This design was run with modified .lib files in place of the original ASAP7 PDK's. Gate delays, capacitances and power were changed (see the excerpt below), so these are not the results of the original ASAP7. The PDK's .lef, .gds and wire RC files are unchanged.

### src/rtl/serial_pattern_source.sv
// Framed, handshaked serial source feeding the sequence-detector FSM: loads a pattern word and
// shifts eff_len bits out on w, MSB-of-field first. Define SERIAL_GAP_EN for an idle gap after each frame.
module serial_pattern_source #(
  parameter int WIDTH      = 8,
  parameter int LEN_W      = 4,
  parameter int GAP_CYCLES = 3
) (
  input  logic             clock,
  input  logic             reset,
  input  logic             load_valid,
  output logic             load_ready,
  input  logic [WIDTH-1:0] load_data,
  input  logic [LEN_W-1:0] load_len,
  output logic             w,
  output logic             w_valid,
  output logic             busy,
  output logic             done
);

  if (2**LEN_W <= WIDTH || GAP_CYCLES < 0) begin : g_bad_cfg
    $error("serial_pattern_source: LEN_W too narrow for WIDTH, or negative GAP_CYCLES");
  end

`ifdef SERIAL_GAP_EN
  typedef enum logic [1:0] {IDLE, SHIFT, GAP} state_e;
  localparam int GAP_W = (GAP_CYCLES > 1) ? $clog2(GAP_CYCLES) : 1;
  logic [GAP_W-1:0] gap_q;
`else
  typedef enum logic [1:0] {IDLE, SHIFT} state_e;
`endif

  state_e           state_q;
  logic [WIDTH-1:0] shreg_q;
  logic [LEN_W-1:0] cnt_q;
  logic             w_q, w_valid_q, done_q;

  logic [LEN_W-1:0] eff_len;
  logic [WIDTH-1:0] aligned;
  logic             last_bit, accept;

  // NOTE: every signal gets a value on every path through always_comb, otherwise a latch is inferred.
  always_comb begin
    eff_len  = (load_len == '0 || load_len > LEN_W'(WIDTH)) ? LEN_W'(WIDTH) : load_len;
    aligned  = load_data << (WIDTH - int'(eff_len));
    last_bit = (state_q == SHIFT) && (cnt_q == '0);
`ifdef SERIAL_GAP_EN
    load_ready = reset && (state_q == IDLE);
`else
    load_ready = reset && ((state_q == IDLE) || last_bit);
`endif
    accept = load_valid && load_ready;
  end

  // cnt_q counts the bits still to come after the one currently on w.
  // NOTE: state is updated with non-blocking assignments so every register samples pre-edge values.
  always_ff @(posedge clock or negedge reset) begin
    if (!reset) begin
      state_q   <= IDLE;
      shreg_q   <= '0;
      cnt_q     <= '0;
      w_q       <= 1'b0;
      w_valid_q <= 1'b0;
      done_q    <= 1'b0;
`ifdef SERIAL_GAP_EN
      gap_q     <= '0;
`endif
    end else if (accept) begin
      state_q   <= SHIFT;
      w_q       <= aligned[WIDTH-1];
      shreg_q   <= aligned << 1;
      cnt_q     <= eff_len - 1'b1;
      w_valid_q <= 1'b1;
      done_q    <= (eff_len == LEN_W'(1));
    end else begin
      case (state_q)
        SHIFT: begin
          if (cnt_q == '0) begin
            w_q       <= 1'b0;
            w_valid_q <= 1'b0;
            done_q    <= 1'b0;
            shreg_q   <= '0;
`ifdef SERIAL_GAP_EN
            if (GAP_CYCLES > 0) begin
              state_q <= GAP;
              gap_q   <= GAP_W'(GAP_CYCLES - 1);
            end else begin
              state_q <= IDLE;
            end
`else
            state_q   <= IDLE;
`endif
          end else begin
            w_q     <= shreg_q[WIDTH-1];
            shreg_q <= shreg_q << 1;
            cnt_q   <= cnt_q - 1'b1;
            done_q  <= (cnt_q == LEN_W'(1));
          end
        end
`ifdef SERIAL_GAP_EN
        GAP: begin
          if (gap_q == '0) state_q <= IDLE;
          else             gap_q   <= gap_q - 1'b1;
        end
`endif
        default: begin
          state_q   <= IDLE;
          w_q       <= 1'b0;
          w_valid_q <= 1'b0;
          done_q    <= 1'b0;
        end
      endcase
    end
  end

  assign w       = w_q;
  assign w_valid = w_valid_q;
  assign done    = done_q;
  assign busy    = (state_q != IDLE);

endmodule

### config.mk
export PLATFORM = asap7
export DESIGN_NAME = serial_pattern_source
export DESIGN_NICKNAME = d
export VERILOG_FILES = /design/src/rtl/serial_pattern_source.sv
export SDC_FILE = /design/constraint.sdc
export NUM_CORES = 1
export LEC_CHECK = 0
export ABC_AREA = 0
export BUFFER_PORTS_ARGS = -buffer_cell BUFx2_ASAP7_75t_R
export CELL_PAD_IN_SITES_DETAIL_PLACEMENT = 1
export CELL_PAD_IN_SITES_GLOBAL_PLACEMENT = 2
export CORE_MARGIN = 3
export CORE_UTILIZATION = 36
export CORNER = TC
export CTS_CLUSTER_SIZE = 20
export DETAILED_ROUTE_END_ITERATION = 8
export PLACE_DENSITY = 0.79
export SLEW_MARGIN = 5
export SYNTH_ARGS = -nofsm -noshare
export SYNTH_HDL_FRONTEND = slang
export SYNTH_SLANG_ARGS = --single-unit
export TC_NLDM_LIB_FILES = /design/modified/asap7sc7p5t_AO_RVT_TT_nldm_211120.lib /design/modified/asap7sc7p5t_INVBUF_RVT_TT_nldm_220122.lib /design/modified/asap7sc7p5t_OA_RVT_TT_nldm_211120.lib /design/modified/asap7sc7p5t_SIMPLE_RVT_TT_nldm_211120.lib /design/modified/asap7sc7p5t_SEQ_RVT_TT_nldm_220123.lib
### constraint.sdc
# times in ps, capacitances in fF
create_clock -name clock -period 320 [get_ports clock]
set_clock_uncertainty 15 [all_clocks]
set_input_delay 48 -clock clock [delete_from_list [all_inputs] [get_ports clock]]
set_output_delay 48 -clock clock [all_outputs]
set_load 1 [all_outputs]
### asap7_excerpts/config.mk
# Some lines of asap7/config.mk
# A value set with ?= is a default, which the design's own settings replace.
export DONT_USE_CELLS          = *x1p*_ASAP7* *xp*_ASAP7*
export DONT_USE_CELLS          += SDF* ICG*
export IO_PLACER_H             ?= M4
export IO_PLACER_V             ?= M5
export MIN_ROUTING_LAYER       ?= M2
export MIN_CLK_ROUTING_LAYER   ?= M4
export MAX_ROUTING_LAYER       ?= M7
### asap7_excerpts/tech.lef
# Some lines of asap7/lef/asap7_tech_1x_201209.lef
LAYER M2
  TYPE ROUTING ;
  DIRECTION HORIZONTAL ;
  WIDTH 0.018 ;
  PITCH 0.045 0.036 ;
END M2
LAYER M3
  TYPE ROUTING ;
  DIRECTION VERTICAL ;
  PITCH 0.036 ;
  WIDTH 0.018 ;
END M3
LAYER M4
  TYPE ROUTING ;
  DIRECTION HORIZONTAL ;
  PITCH 0.048 ;
  WIDTH 0.024 ;
END M4
LAYER M5
  TYPE ROUTING ;
  DIRECTION VERTICAL ;
  PITCH 0.048 ;
  WIDTH 0.024 ;
END M5
LAYER M6
  TYPE ROUTING ;
  DIRECTION HORIZONTAL ;
  PITCH 0.064 ;
  WIDTH 0.032 ;
END M6
LAYER M7
  TYPE ROUTING ;
  DIRECTION VERTICAL ;
  PITCH 0.064 ;
  WIDTH 0.032 ;
  TYPE ROUTING ;
  DIRECTION VERTICAL ;
END M7
# Some lines of asap7/lef/asap7sc7p5t_28_R_1x_220121a.lef
SITE asap7sc7p5t
  CLASS CORE ;
  SIZE 0.054 BY 0.270 ;
END asap7sc7p5t
### asap7_excerpts/setRC.tcl
# Some lines of asap7/setRC.tcl
# Resistance in kohm and capacitance in fF, per um of wire. Final timing uses extracted values instead.
set_layer_rc -layer M2 -resistance 4.62311E-02 -capacitance 1.84542E-01
set_layer_rc -layer M3 -resistance 3.63251E-02 -capacitance 1.53955E-01
set_layer_rc -layer M4 -resistance 2.03083E-02 -capacitance 1.89434E-01
set_layer_rc -layer M5 -resistance 1.93005E-02 -capacitance 1.71593E-01
set_layer_rc -layer M6 -resistance 1.18619E-02 -capacitance 1.76146E-01
set_layer_rc -layer M7 -resistance 1.25311E-02 -capacitance 1.47030E-01
set_wire_rc -signal -resistance 3.23151E-02 -capacitance 1.73323E-01
set_wire_rc -clock -resistance 5.13971E-02 -capacitance 1.44549E-01
### asap7_excerpts/modified/cells.lib
/* Modified .lib (not the original ASAP7 values) */
/* Excerpt of the modified library that the flow read. Cells: for some kinds of gate, the type with
   the most instances after synthesis. Some cells of the worst setup path after synthesis are
   included. Delay tables are given for some arcs of that path, cut to the rows and columns near its
   slews and loads. Of an arc's conditions, only those that set its delay on the path are kept.
   Further tables are examples, with their first few index points only. All files have the units and
   conditions of the first. Other cells, attributes and tables are omitted. */
/* /design/modified/asap7sc7p5t_AO_RVT_TT_nldm_211120.lib (modified) */
library (asap7sc7p5t_AO_RVT_TT_nldm_211120) {
  delay_model : table_lookup;
  capacitive_load_unit (1,ff);
  leakage_power_unit : "1pW";
  time_unit : "1ps";
  voltage_unit : "1V";
  input_threshold_pct_fall : 50;
  input_threshold_pct_rise : 50;
  nom_voltage : 0.7;
  output_threshold_pct_fall : 50;
  output_threshold_pct_rise : 50;
  slew_lower_threshold_pct_fall : 10;
  slew_lower_threshold_pct_rise : 10;
  slew_upper_threshold_pct_fall : 90;
  slew_upper_threshold_pct_rise : 90;
  lu_table_template (delay_template_7x7_x1) {
    variable_1 : input_net_transition;
    variable_2 : total_output_net_capacitance;
  }
  power_lut_template (power_template_7x7_x1) {
    variable_1 : input_transition_time;
    variable_2 : total_output_net_capacitance;
  }
  cell (AO21x1_ASAP7_75t_R) {
    area : 0.08748;
    leakage_power () {
      value : 55.8132;
    }
    pin (Y) {
      direction : output;
      function : "(A1 * A2) + (B)";
      max_capacitance : 46.08;
      internal_power () {
        related_pin : "B";
        when : "(!A1 * !A2)";
        rise_power (power_template_7x7_x1) {
          index_1 ("5, 10");
          index_2 ("0.72, 1.44, 2.88");
          values ( \
            "0.101072, 0.105126, 0.108445", \
            "0.096912, 0.100737, 0.104178" \
          );
        }
      }
    }
    pin (A1) {
      direction : input;
      capacitance : 0.561585;
    }
    pin (A2) {
      direction : input;
      capacitance : 0.57572;
    }
    pin (B) {
      direction : input;
      capacitance : 0.576444;
    }
  }
  cell (AO221x2_ASAP7_75t_R) {
    area : 0.16038;
    pin (Y) {
      direction : output;
      function : "(A1 * A2) + (B1 * B2) + (C)";
      max_capacitance : 92.16;
      timing () {
        related_pin : "A1";
        timing_sense : positive_unate;
        timing_type : combinational;
        when : "(A2 * !B1 * !B2 * !C)";
        cell_rise (delay_template_7x7_x1) {
          index_1 ("10, 20");
          index_2 ("1.44, 2.88");
          values ( \
            "38.3721, 43.2831", \
            "41.9759, 46.8883" \
          );
        }
      }
    }
    pin (A1) {
      direction : input;
      capacitance : 0.476063;
    }
    pin (A2) {
      direction : input;
      capacitance : 0.441505;
    }
    pin (B1) {
      direction : input;
      capacitance : 0.522735;
    }
    pin (B2) {
      direction : input;
      capacitance : 0.489563;
    }
    pin (C) {
      direction : input;
      capacitance : 0.486096;
    }
  }
}
/* /design/modified/asap7sc7p5t_INVBUF_RVT_TT_nldm_220122.lib (modified) */
library (asap7sc7p5t_INVBUF_RVT_TT_nldm_211120) {
  lu_table_template (delay_template_7x7_x1) {
    variable_1 : input_net_transition;
    variable_2 : total_output_net_capacitance;
  }
  cell (BUFx3_ASAP7_75t_R) {
    area : 0.08748;
    leakage_power () {
      value : 124.828;
    }
    pin (Y) {
      direction : output;
      function : "A";
      max_capacitance : 92.16;
    }
    pin (A) {
      direction : input;
      capacitance : 0.654774;
    }
  }
  cell (BUFx6f_ASAP7_75t_R) {
    area : 0.1458;
    pin (Y) {
      direction : output;
      function : "A";
      max_capacitance : 184.32;
      timing () {
        related_pin : "A";
        timing_sense : positive_unate;
        timing_type : combinational;
        cell_rise (delay_template_7x7_x1) {
          index_1 ("10, 20");
          index_2 ("2.88, 5.76, 11.52");
          values ( \
            "21.6743, 24.864, 30.4854", \
            "26.0377, 29.2145, 34.8125" \
          );
        }
      }
    }
    pin (A) {
      direction : input;
      capacitance : 1.25098;
    }
  }
  cell (INVx1_ASAP7_75t_R) {
    area : 0.04374;
    leakage_power () {
      value : 21.9983;
    }
    pin (Y) {
      direction : output;
      function : "!A";
      max_capacitance : 46.08;
      timing () {
        related_pin : "A";
        timing_sense : negative_unate;
        timing_type : combinational;
        cell_rise (delay_template_7x7_x1) {
          index_1 ("5, 10");
          index_2 ("0.72, 1.44, 2.88");
          values ( \
            "9.73908, 13.8762, 21.9615", \
            "12.2661, 16.3784, 24.4112" \
          );
        }
      }
    }
    pin (A) {
      direction : input;
      capacitance : 0.483544;
    }
  }
}
/* /design/modified/asap7sc7p5t_OA_RVT_TT_nldm_211120.lib (modified) */
library (asap7sc7p5t_OA_RVT_TT_nldm_211120) {
  lu_table_template (delay_template_7x7_x1) {
    variable_1 : input_net_transition;
    variable_2 : total_output_net_capacitance;
  }
  power_lut_template (power_template_7x7_x1) {
    variable_1 : input_transition_time;
    variable_2 : total_output_net_capacitance;
  }
  cell (OA21x2_ASAP7_75t_R) {
    area : 0.10206;
    leakage_power () {
      value : 131.588;
    }
    pin (Y) {
      direction : output;
      function : "(A1 * B) + (A2 * B)";
      max_capacitance : 92.16;
      timing () {
        related_pin : "A1";
        timing_sense : positive_unate;
        timing_type : combinational;
        cell_rise (delay_template_7x7_x1) {
          index_1 ("5, 10, 20");
          index_2 ("1.44, 2.88");
          values ( \
            "20.6142, 24.2184", \
            "22.1006, 25.7024", \
            "25.3357, 28.8829" \
          );
        }
      }
      internal_power () {
        related_pin : "B";
        when : "(!A1 * A2)";
        rise_power (power_template_7x7_x1) {
          index_1 ("5, 10, 20");
          index_2 ("1.44, 2.88, 5.76");
          values ( \
            "0.159618, 0.167331, 0.175157", \
            "0.156215, 0.163696, 0.171722", \
            "0.152369, 0.155833, 0.16455" \
          );
        }
      }
    }
    pin (A1) {
      direction : input;
      capacitance : 0.654527;
    }
    pin (A2) {
      direction : input;
      capacitance : 0.690171;
    }
    pin (B) {
      direction : input;
      capacitance : 0.675732;
    }
  }
}
/* /design/modified/asap7sc7p5t_SIMPLE_RVT_TT_nldm_211120.lib (modified) */
library (asap7sc7p5t_SIMPLE_RVT_TT_nldm_211120) {
  lu_table_template (delay_template_7x7_x1) {
    variable_1 : input_net_transition;
    variable_2 : total_output_net_capacitance;
  }
  cell (AND2x2_ASAP7_75t_R) {
    area : 0.08748;
    leakage_power () {
      value : 83.8802;
    }
    pin (Y) {
      direction : output;
      function : "(A * B)";
      max_capacitance : 92.16;
    }
    pin (A) {
      direction : input;
      capacitance : 0.570325;
    }
    pin (B) {
      direction : input;
      capacitance : 0.62106;
    }
  }
  cell (AND3x2_ASAP7_75t_R) {
    area : 0.10206;
    pin (Y) {
      direction : output;
      function : "(A * B * C)";
      max_capacitance : 92.16;
      timing () {
        related_pin : "C";
        timing_sense : positive_unate;
        timing_type : combinational;
        cell_rise (delay_template_7x7_x1) {
          index_1 ("10, 20");
          index_2 ("1.44, 2.88");
          values ( \
            "28.2909, 32.3523", \
            "29.9791, 34.0323" \
          );
        }
      }
    }
    pin (A) {
      direction : input;
      capacitance : 0.69674;
    }
    pin (B) {
      direction : input;
      capacitance : 0.64995;
    }
    pin (C) {
      direction : input;
      capacitance : 0.689255;
    }
  }
  cell (NAND2x1_ASAP7_75t_R) {
    area : 0.08748;
    leakage_power () {
      value : 73.9008;
    }
    pin (Y) {
      direction : output;
      function : "(!A) + (!B)";
      max_capacitance : 46.08;
      timing () {
        related_pin : "A";
        timing_sense : negative_unate;
        timing_type : combinational;
        cell_rise (delay_template_7x7_x1) {
          index_1 ("5, 10, 20");
          index_2 ("0.72, 1.44, 2.88");
          values ( \
            "9.54693, 12.274, 17.593", \
            "11.1251, 13.9417, 19.2429", \
            "14.4906, 17.2541, 22.6211" \
          );
        }
      }
    }
    pin (A) {
      direction : input;
      capacitance : 1.0991;
    }
    pin (B) {
      direction : input;
      capacitance : 1.09927;
    }
  }
  cell (NOR2x1_ASAP7_75t_R) {
    area : 0.08748;
    leakage_power () {
      value : 63.1884;
    }
    pin (Y) {
      direction : output;
      function : "(!A * !B)";
      max_capacitance : 46.08;
      timing () {
        related_pin : "A";
        timing_sense : negative_unate;
        timing_type : combinational;
        cell_rise (delay_template_7x7_x1) {
          index_1 ("5, 10");
          index_2 ("0.72, 1.44, 2.88");
          values ( \
            "10.0658, 13.1087, 19.1032", \
            "11.6966, 14.7635, 20.7891" \
          );
        }
      }
    }
    pin (A) {
      direction : input;
      capacitance : 0.811102;
    }
    pin (B) {
      direction : input;
      capacitance : 0.823916;
    }
  }
  cell (OR2x2_ASAP7_75t_R) {
    area : 0.08748;
    leakage_power () {
      value : 63.0781;
    }
    pin (Y) {
      direction : output;
      function : "(A) + (B)";
      max_capacitance : 92.16;
    }
    pin (A) {
      direction : input;
      capacitance : 0.592859;
    }
    pin (B) {
      direction : input;
      capacitance : 0.609294;
    }
  }
  cell (OR2x6_ASAP7_75t_R) {
    area : 0.17496;
    pin (Y) {
      direction : output;
      function : "(A) + (B)";
      max_capacitance : 184.32;
      timing () {
        related_pin : "B";
        timing_sense : positive_unate;
        timing_type : combinational;
        cell_rise (delay_template_7x7_x1) {
          index_1 ("5, 10, 20");
          index_2 ("2.88, 5.76");
          values ( \
            "19.6336, 22.2585", \
            "21.1998, 23.8384", \
            "24.7335, 27.3548" \
          );
        }
      }
    }
    pin (A) {
      direction : input;
      capacitance : 1.18961;
    }
    pin (B) {
      direction : input;
      capacitance : 1.17342;
    }
  }
  cell (TIEHIx1_ASAP7_75t_R) {
    area : 0.04374;
    leakage_power () {
      value : 0.394575;
    }
    pin (H) {
      direction : output;
      function : "1";
    }
  }
  cell (XNOR2x2_ASAP7_75t_R) {
    area : 0.16038;
    leakage_power () {
      value : 96.9802;
    }
    pin (Y) {
      direction : output;
      function : "(A * B) + (!A * !B)";
      max_capacitance : 92.16;
      timing () {
        related_pin : "A";
        timing_sense : positive_unate;
        timing_type : combinational;
        when : "B";
        cell_rise (delay_template_7x7_x1) {
          index_1 ("5, 10");
          index_2 ("1.44, 2.88");
          values ( \
            "19.6628, 22.9812", \
            "20.6995, 24.0175" \
          );
        }
      }
    }
    pin (A) {
      direction : input;
      capacitance : 1.06992;
    }
    pin (B) {
      direction : input;
      capacitance : 1.03438;
    }
  }
}
/* /design/modified/asap7sc7p5t_SEQ_RVT_TT_nldm_220123.lib (modified) */
library (asap7sc7p5t_SEQ_RVT_TT_nldm_220123) {
  lu_table_template (delay_template_7x7) {
    variable_1 : input_net_transition;
    variable_2 : total_output_net_capacitance;
  }
  power_lut_template (passive_power_template_7x1) {
    variable_1 : input_transition_time;
  }
  cell (DFFASRHQNx1_ASAP7_75t_R) {
    area : 0.37908;
    leakage_power () {
      value : 239.501;
    }
    pin (QN) {
      direction : output;
      function : "IQN";
      max_capacitance : 46.08;
      timing () {
        related_pin : "CLK";
        timing_sense : non_unate;
        timing_type : rising_edge;
        cell_rise (delay_template_7x7) {
          index_1 ("5, 10");
          index_2 ("2.88, 5.76, 11.52");
          values ( \
            "53.9513, 65.6602, 85.8112", \
            "55.3862, 67.0959, 87.2471" \
          );
        }
      }
    }
    pin (CLK) {
      direction : input;
      capacitance : 0.555479;
      internal_power () {
        when : "(!D * !RESETN * !SETN * !QN)";
        rise_power (passive_power_template_7x1) {
          index_1 ("5, 10, 20");
          values ( \
            "0.285705, 0.282596, 0.277374" \
          );
        }
      }
    }
    pin (D) {
      direction : input;
      capacitance : 0.674015;
    }
    pin (RESETN) {
      direction : input;
      capacitance : 0.887748;
    }
    pin (SETN) {
      direction : input;
      capacitance : 1.29534;
    }
    ff (IQN,IQNN) {
      clear : "!SETN";
      clocked_on : "CLK";
      next_state : "!D";
      preset : "!RESETN";
    }
  }
}
Results with the modified .lib:
After elaboration in Yosys (flattened, before gate mapping)
Cells that the tools add are included.
{ "word_totals": {"regBits": 17, "inputBits": 15, "output_inout_bits": 5, "wordCells": 46} }
{ "classes": {"n_addsub": 3, "magnitude_cmp": 1, "eq_ne": 5, "n_shift": 1, "muxes": 19, "reduce_logical": 11} }
{ "op_table": {"columns": ["op", "n"], "rows": [
  ["8-bit by 32-bit left shift with 8-bit output", 1],
  ["8-bit two-way mux", 3],
  ["4-bit two-way mux", 4],
  ["1-bit two-way mux", 9],
  ["4-bit by 1-bit equality test with 1-bit output, second input constant", 2],
  ["4-bit logical NOT", 2],
  ["4-bit by 1-bit subtractor with 4-bit output, second input constant", 2],
  ["2-bit two-way mux", 3],
  ["4-bit by 4-bit subtractor with 5-bit output, first input constant", 1],
  ["4-bit > comparator, second input constant", 1],
  ["2-bit nonzero test", 2],
  ["1-bit logical AND", 3],
  ["3-bit by 2-bit != test with 1-bit output, second input constant", 1],
  ["2-bit by 1-bit equality test with 1-bit output, second input constant", 1],
  ["2-bit logical NOT", 1],
  ["1-bit logical OR", 2],
  ["2-bit != test, second input constant", 1],
  ["2-bit AND reduction", 1]
]} }

Longest topological paths before layout
{ "depth": {"ltp_word": 7, "mapped_depth": 7, "ltp_nobuf": 5} }

Worst setup path after synthesis
Ideal clock, no wire load.
{ "synth_path": {"path_kind": "reg-to-reg", "startpoint": "reg cnt_q[1]", "endpoint": "reg shreg_q[6]", "setup_time_ps": 19.0, "t_arrival_ps": 259.7, "required_ps": 286.0, "slack_ps": 26.3, "stages_incl_launch_ff": 8, "n_path_buf": 2, "period_less_slack_ps": 293.7, "path_cell_list": "DFFASRHQNx1 AND4x2 OR2x6 BUFx12f AND3x2 BUFx6f AND2x4 AO221x2"} }
{ "synth_between": {"elab_chain_len": 6, "word_cells_on_any_way": 9, "classes_between": "mux (3); reduce/logical (6)"} }
{ "synth_lines": {"columns": ["element", "line_no", "source"], "rows": [
  ["start, declared", "34", "logic [LEN_W-1:0] cnt_q;"],
  ["start signal, assigned", "71", "cnt_q <= eff_len - 1'b1;"],
  ["start signal, assigned", "95", "cnt_q <= cnt_q - 1'b1;"],
  ["4-bit logical NOT (*)", "45, 77", null],
  ["1-bit logical AND", "45", "last_bit = (state_q == SHIFT) && (cnt_q == '0);"],
  ["1-bit logical OR", "49", "load_ready = reset && ((state_q == IDLE) || last_bit);"],
  ["1-bit logical AND", "49", null],
  ["1-bit logical AND", "51", "accept = load_valid && load_ready;"],
  ["8-bit two-way mux / 2-bit nonzero test (equally long branches)", null, null],
  ["end signal, assigned", "70", "shreg_q <= aligned << 1;"],
  ["end signal, assigned", "94", "shreg_q <= shreg_q << 1;"],
  ["end, declared", "33", "logic [WIDTH-1:0] shreg_q;"]
]} }
Every way passes the cells marked *; elsewhere a longest branch is shown, timed or not. The select of a mux whose other input is x is not followed.
A chain may end at the register's enable or synchronous reset.

Worst setup path in the final report
{ "layout_path": {"startpoint": "reg cnt_q[1]", "endpoint": "out load_ready"} }
{ "layout_between": {"elab_chain_len": 4} }
{ "layout_lines": {"columns": ["element", "line_no", "source"], "rows": [
  ["4-bit logical NOT", "45", null],
  ["1-bit logical AND", "45", null],
  ["1-bit logical OR", "49", null],
  ["1-bit logical AND", "49", null],
  ["end, declared", "11", "output logic load_ready,"]
]} }
No other way between the ends.

Use of the excerpt's cells after synthesis
{ "synth_cells_by_type": {"columns": ["lib_cell", "n", "area_um2"], "rows": [
  ["AO21x1", 15, 1.312],
  ["DFFASRHQNx1", 14, 5.307],
  ["INVx1", 12, 0.525],
  ["AND2x2", 9, 0.787],
  ["OA21x2", 8, 0.816],
  ["NOR2x1", 6, 0.525],
  ["OR2x2", 5, 0.437],
  ["BUFx3", 3, 0.262],
  ["NAND2x1", 2, 0.175],
  ["OR2x6", 1, 0.175],
  ["AO221x2", 1, 0.160],
  ["XNOR2x2", 1, 0.160],
  ["BUFx6f", 1, 0.146],
  ["AND3x2", 1, 0.102],
  ["TIEHIx1", 1, 0.044],
  ["types not in the excerpt (17)", 36, 4.447],
  ["all cells", 116, 15.382]
]} }

Worst setup path after synthesis, arc by arc
Ideal clock, no wire load.
{ "synth_launch": {"path_kind": "reg-to-reg", "launch_clock_arrival_ps": 0.0} }
{ "synth_path_arcs": {"columns": ["lib_cell", "arc", "edge_in_out", "in_slew_ps", "fanout", "load_fF", "cell_delay_ps"], "rows": [
  ["DFFASRHQNx1", "CLK->QN", "rise->rise", 0.0, 4, 3.12, 53.5],
  ["AND4x2", "B->Y", "rise->rise", 34.3, 2, 1.97, 41.0],
  ["OR2x6", "B->Y", "rise->rise", 18.6, 1, 2.44, 23.8],
  ["BUFx12f", "A->Y", "rise->rise", 10.4, 8, 9.41, 24.7],
  ["AND3x2", "C->Y", "rise->rise", 16.2, 2, 1.79, 30.3],
  ["BUFx6f", "A->Y", "rise->rise", 15.5, 10, 6.67, 28.1],
  ["AND2x4", "A->Y", "rise->rise", 18.7, 6, 3.20, 21.7],
  ["AO221x2", "A1->Y", "rise->rise", 11.9, 1, 0.67, 36.4]
]} }
{ "synth_path_end": {"t_arrival_ps": 259.7, "required_ps": 286.0, "slack_ps": 26.3} }

Results with the modified .lib:
==> results.json <==
{
  "die_y_um": 12.54,
  "synth_xor_area_share_pct": 2.085,
  "cap_violations": 0,
  "end_kind": "output port",
  "slowest_delay_ps": 65,
  "power.density_nw_per_um2": 14350,
  "fin_crit_ps": 309.5,
  "cp.buffers_inverters": 1,
  "gp_congestion": 0.4861,
  "fillers": 300,
  "grt_overflow": 0,
  "worst_path_max_delay_cell": "DFFASRHQNx1",
  "grt_pass1_vias": 1140,
  "root_buffer": "BUFx2",
  "min_path_type": "input pin to register",
  "clkSlewWorstSetupHoldPaths_ps": 39,
  "dp.cells": 189,
  "p_leak_uw": 0.007261,
  "dr.first_iter.drc_count": 80,
  "crit_chain": "AND4x2 -> OR2x6 -> AND2x2 -> BUFx2",
  "wl_m4_um": 50,
  "dp_slack_ps": 34.03,
  "io_pins": 20,
  "setup_viol": 0,
  "synthSimpleGateAreaFrac_pct": 21.23,
  "die_area_um2": 157.2,
  "final_nets": 166,
  "drc": 0,
  "hpwl_um": 319.1,
  "path_class": "register to output port",
  "synth_seq_cells": 14,
  "netlist_area_um2": 15.38,
  "synth_flop_cell": "DFFASRHQNx1",
  "fin_ws_ps": 10.46,
  "slew_headroom_pct": 80.35,
  "cts_tree": "built",
  "clk_latency_ps": 60,
  "firstDrtPassIters": 3,
  "power_frac_comb_pct": 51.1,
  "syn2layout_area_growth_pct": 20.85,
  "vias": 1206,
  "ir_drop_mv": 3.402,
  "cpLargestDelayFamily": "simple AND/OR/NAND/NOR gates",
  "syn_avg_cell_area_um2": 0.1326,
  "detail-route-antenna-nets": 0,
  "synth_comb_area_leader": "compound AO/OA/AOI/OAI gates",
  "yosysSeqAreaShare_pct": 34.50,
  "clock_path_buffers": 2,
  "p_int_uw": 162.6,
  "switching_share_pct": 39.03,
  "io_buffers": 19,
  "worst_pin_slew_ps": 62.87,
  "wirelength_um": 375,
  "diodes": 0,
  "rows": 23,
  "required_ps": 257,
  "seq_power_share_pct": 34.3,
  "fin_cells": 196,
  "p_clk_share_pct": 14.6,
  "cts_buffers": 3,
  "cts_sinks": 14,
  "htreeDepth": 1,
  "synth_top_cell_by_area": "DFFASRHQNx1",
  "layout-drive-gt1-share_pct": 40.67,
  "synth_top_area_share_pct": 34.50,
  "wl_per_cell_um": 1.913,
  "synthArstFlopShare_pct": 100.0,
  "die_w_um": 12.54,
  "core_um2": 40.24,
  "grt_pass1_wl_um": 577,
  "synth_compound_gate_area_share_pct": 32.42,
  "synthCells": 116,
  "wl_m2_um": 145,
  "netlist_top_cells_area": "DFFASRHQNx1 (35%), AO21x1 (8.5%), OA21x2 (5.3%)",
  "start_util_pct": 38.22,
  "worstPathMaxFanout": 8,
  "grt_use_total_pct": 2.902,
  "p_switching_uw": 104.1,
  "period_share_pct": 96.73,
  "ys_types": 32,
  "wl_m3_um": 168,
  "synth_fa_ha_area_share_pct": 0,
  "grt_setup_unrepaired": "no",
  "drv_slew": 0,
  "status": "completed",
  "grt_max_degree": 14,
  "finalSetupTns_ps": 0,
  "cp.arrival_ps": 247,
  "max_freq_mhz": 3231,
  "finalHoldViolCount": 0,
  "cp-start-kind": "register",
  "post_drt_via_cell_ratio": 6.153,
  "yosysWarnings": 1
}
-- cell usage in the layout (no fill, tap or decap), types with 2 or more instances in the layout --
cell	Yosys	final
INVx1	12	12
DFFASRHQNx1	14	14
NAND2x1	2	2
AND4x1	2	2
INVx2	2	2
NOR2x1	6	6
BUFx2	2	25
AO21x1	15	15
TIEHIx1	1	14
AND2x2	9	9
AOI21x1	2	2
AO221x1	4	4
OR3x1	3	3
AO32x1	5	5
OAI22x1	5	5
OA21x2	8	8
AND3x1	2	2
AO22x1	2	2
BUFx3	3	2
OR2x2	5	5
-- power groups by stage --
stage | Sequential [uW] | Combinational (uW) | Clock (uW)
floorplan | 91.0 | 130 | 0
CTS | 91.6 | 138 | 39.4
detailed placement | 93.4 | 137 | 0
global placement | 93.1 | 137 | 0
global route | 92.9 | 144 | 41.3
finish | 91.5 | 136 | 39.0
-- final cells by class --
cell class | instances | area (um^2) | area share (%)
clock buffer | 4 | 0.3353 | 1.804
sequential | 14 | 5.307 | 28.55
timing repair buffer | 24 | 1.779 | 9.569
tie | 14 | 0.6124 | 3.294
inverter | 14 | 0.6415 | 3.451
tap | 46 | 1.341 | 7.216
multi-input combinational | 80 | 8.573 | 46.12
-- logic make-up after synthesis --
group	count (synthesis)
DFF	14
other	1
buffers and inverters	21
xor gates and xnor gates	2
and+or+nand+nor	34
AOI/OAI and AO/OA	44
-- state kept, by name (all words and copies together), names as in the netlist --
| name | cells |
|---|---|
| cnt_q | 4 |
| shreg_q | 7 |
| done | 1 |
| w | 1 |
| w_valid | 1 |
-- routing by layer --
metal | GRT usage (%) | part of all wire, %
M3 | 5.291 | 45
M7 | 0 | 0
M4 | 1.864 | 13
M5 | 1.159 | 2.9
M2 | 5.943 | 39
M6 | 0 | 0
-- final timing paths --
check | start | to | slack (ps) | cells after the start
hold / removal | load_data[0] | shreg_q[1] | 19 | 2
setup / recovery | cnt_q[1] | load_ready | 10 | 4
setup reg to reg | cnt_q[1] | shreg_q[6] | 38 | 5
max in group asynchronous | reset | cnt_q[2] | 231 | 3
hold reg to reg | shreg_q[1] | shreg_q[2] | 53 | 2
min in group asynchronous | reset | cnt_q[1] | 23 | 3
-- synth_stat cells (all sizes together) (5+ instances only) --
| master | n |
|---|---|
| BUF | 7 |
| INV | 14 |
| AO221 | 5 |
| DFFASRHQN | 14 |
| OAI22 | 5 |
| OA21 | 8 |
| AND2 | 10 |
| NOR2 | 6 |
| AO32 | 6 |
| OR2 | 6 |
| AO21 | 15 |
-- per-stage QoR --
stage / util (%) / hold WS (ps) / instance area, um^2 / total power (uW)
4_1_cts: 46.01 / 1.444 / 18.52 / 269.0
2_1_floorplan: - / 15.44 / 15.95 / 221.2
3_5_place_dp: 44.82 / 40.47 / 18.04 / 230.7
5_1_grt: 46.20 / 16.10 / 18.59 / 278.5
3_3_place_gp: 44.82 / 40.51 / 18.04 / 229.6
6_report: 46.20 / 19.11 / 18.59 / 266.7
-- what timing repair did --
action                                 4_1_cts  5_1_grt
endpoints found under the hold margin        2        1
gates resized for setup                      0        0
setup buffers                                0        0
hold buffers                                 2        1
No activity file was read; power rests on OpenSTA's default activity.
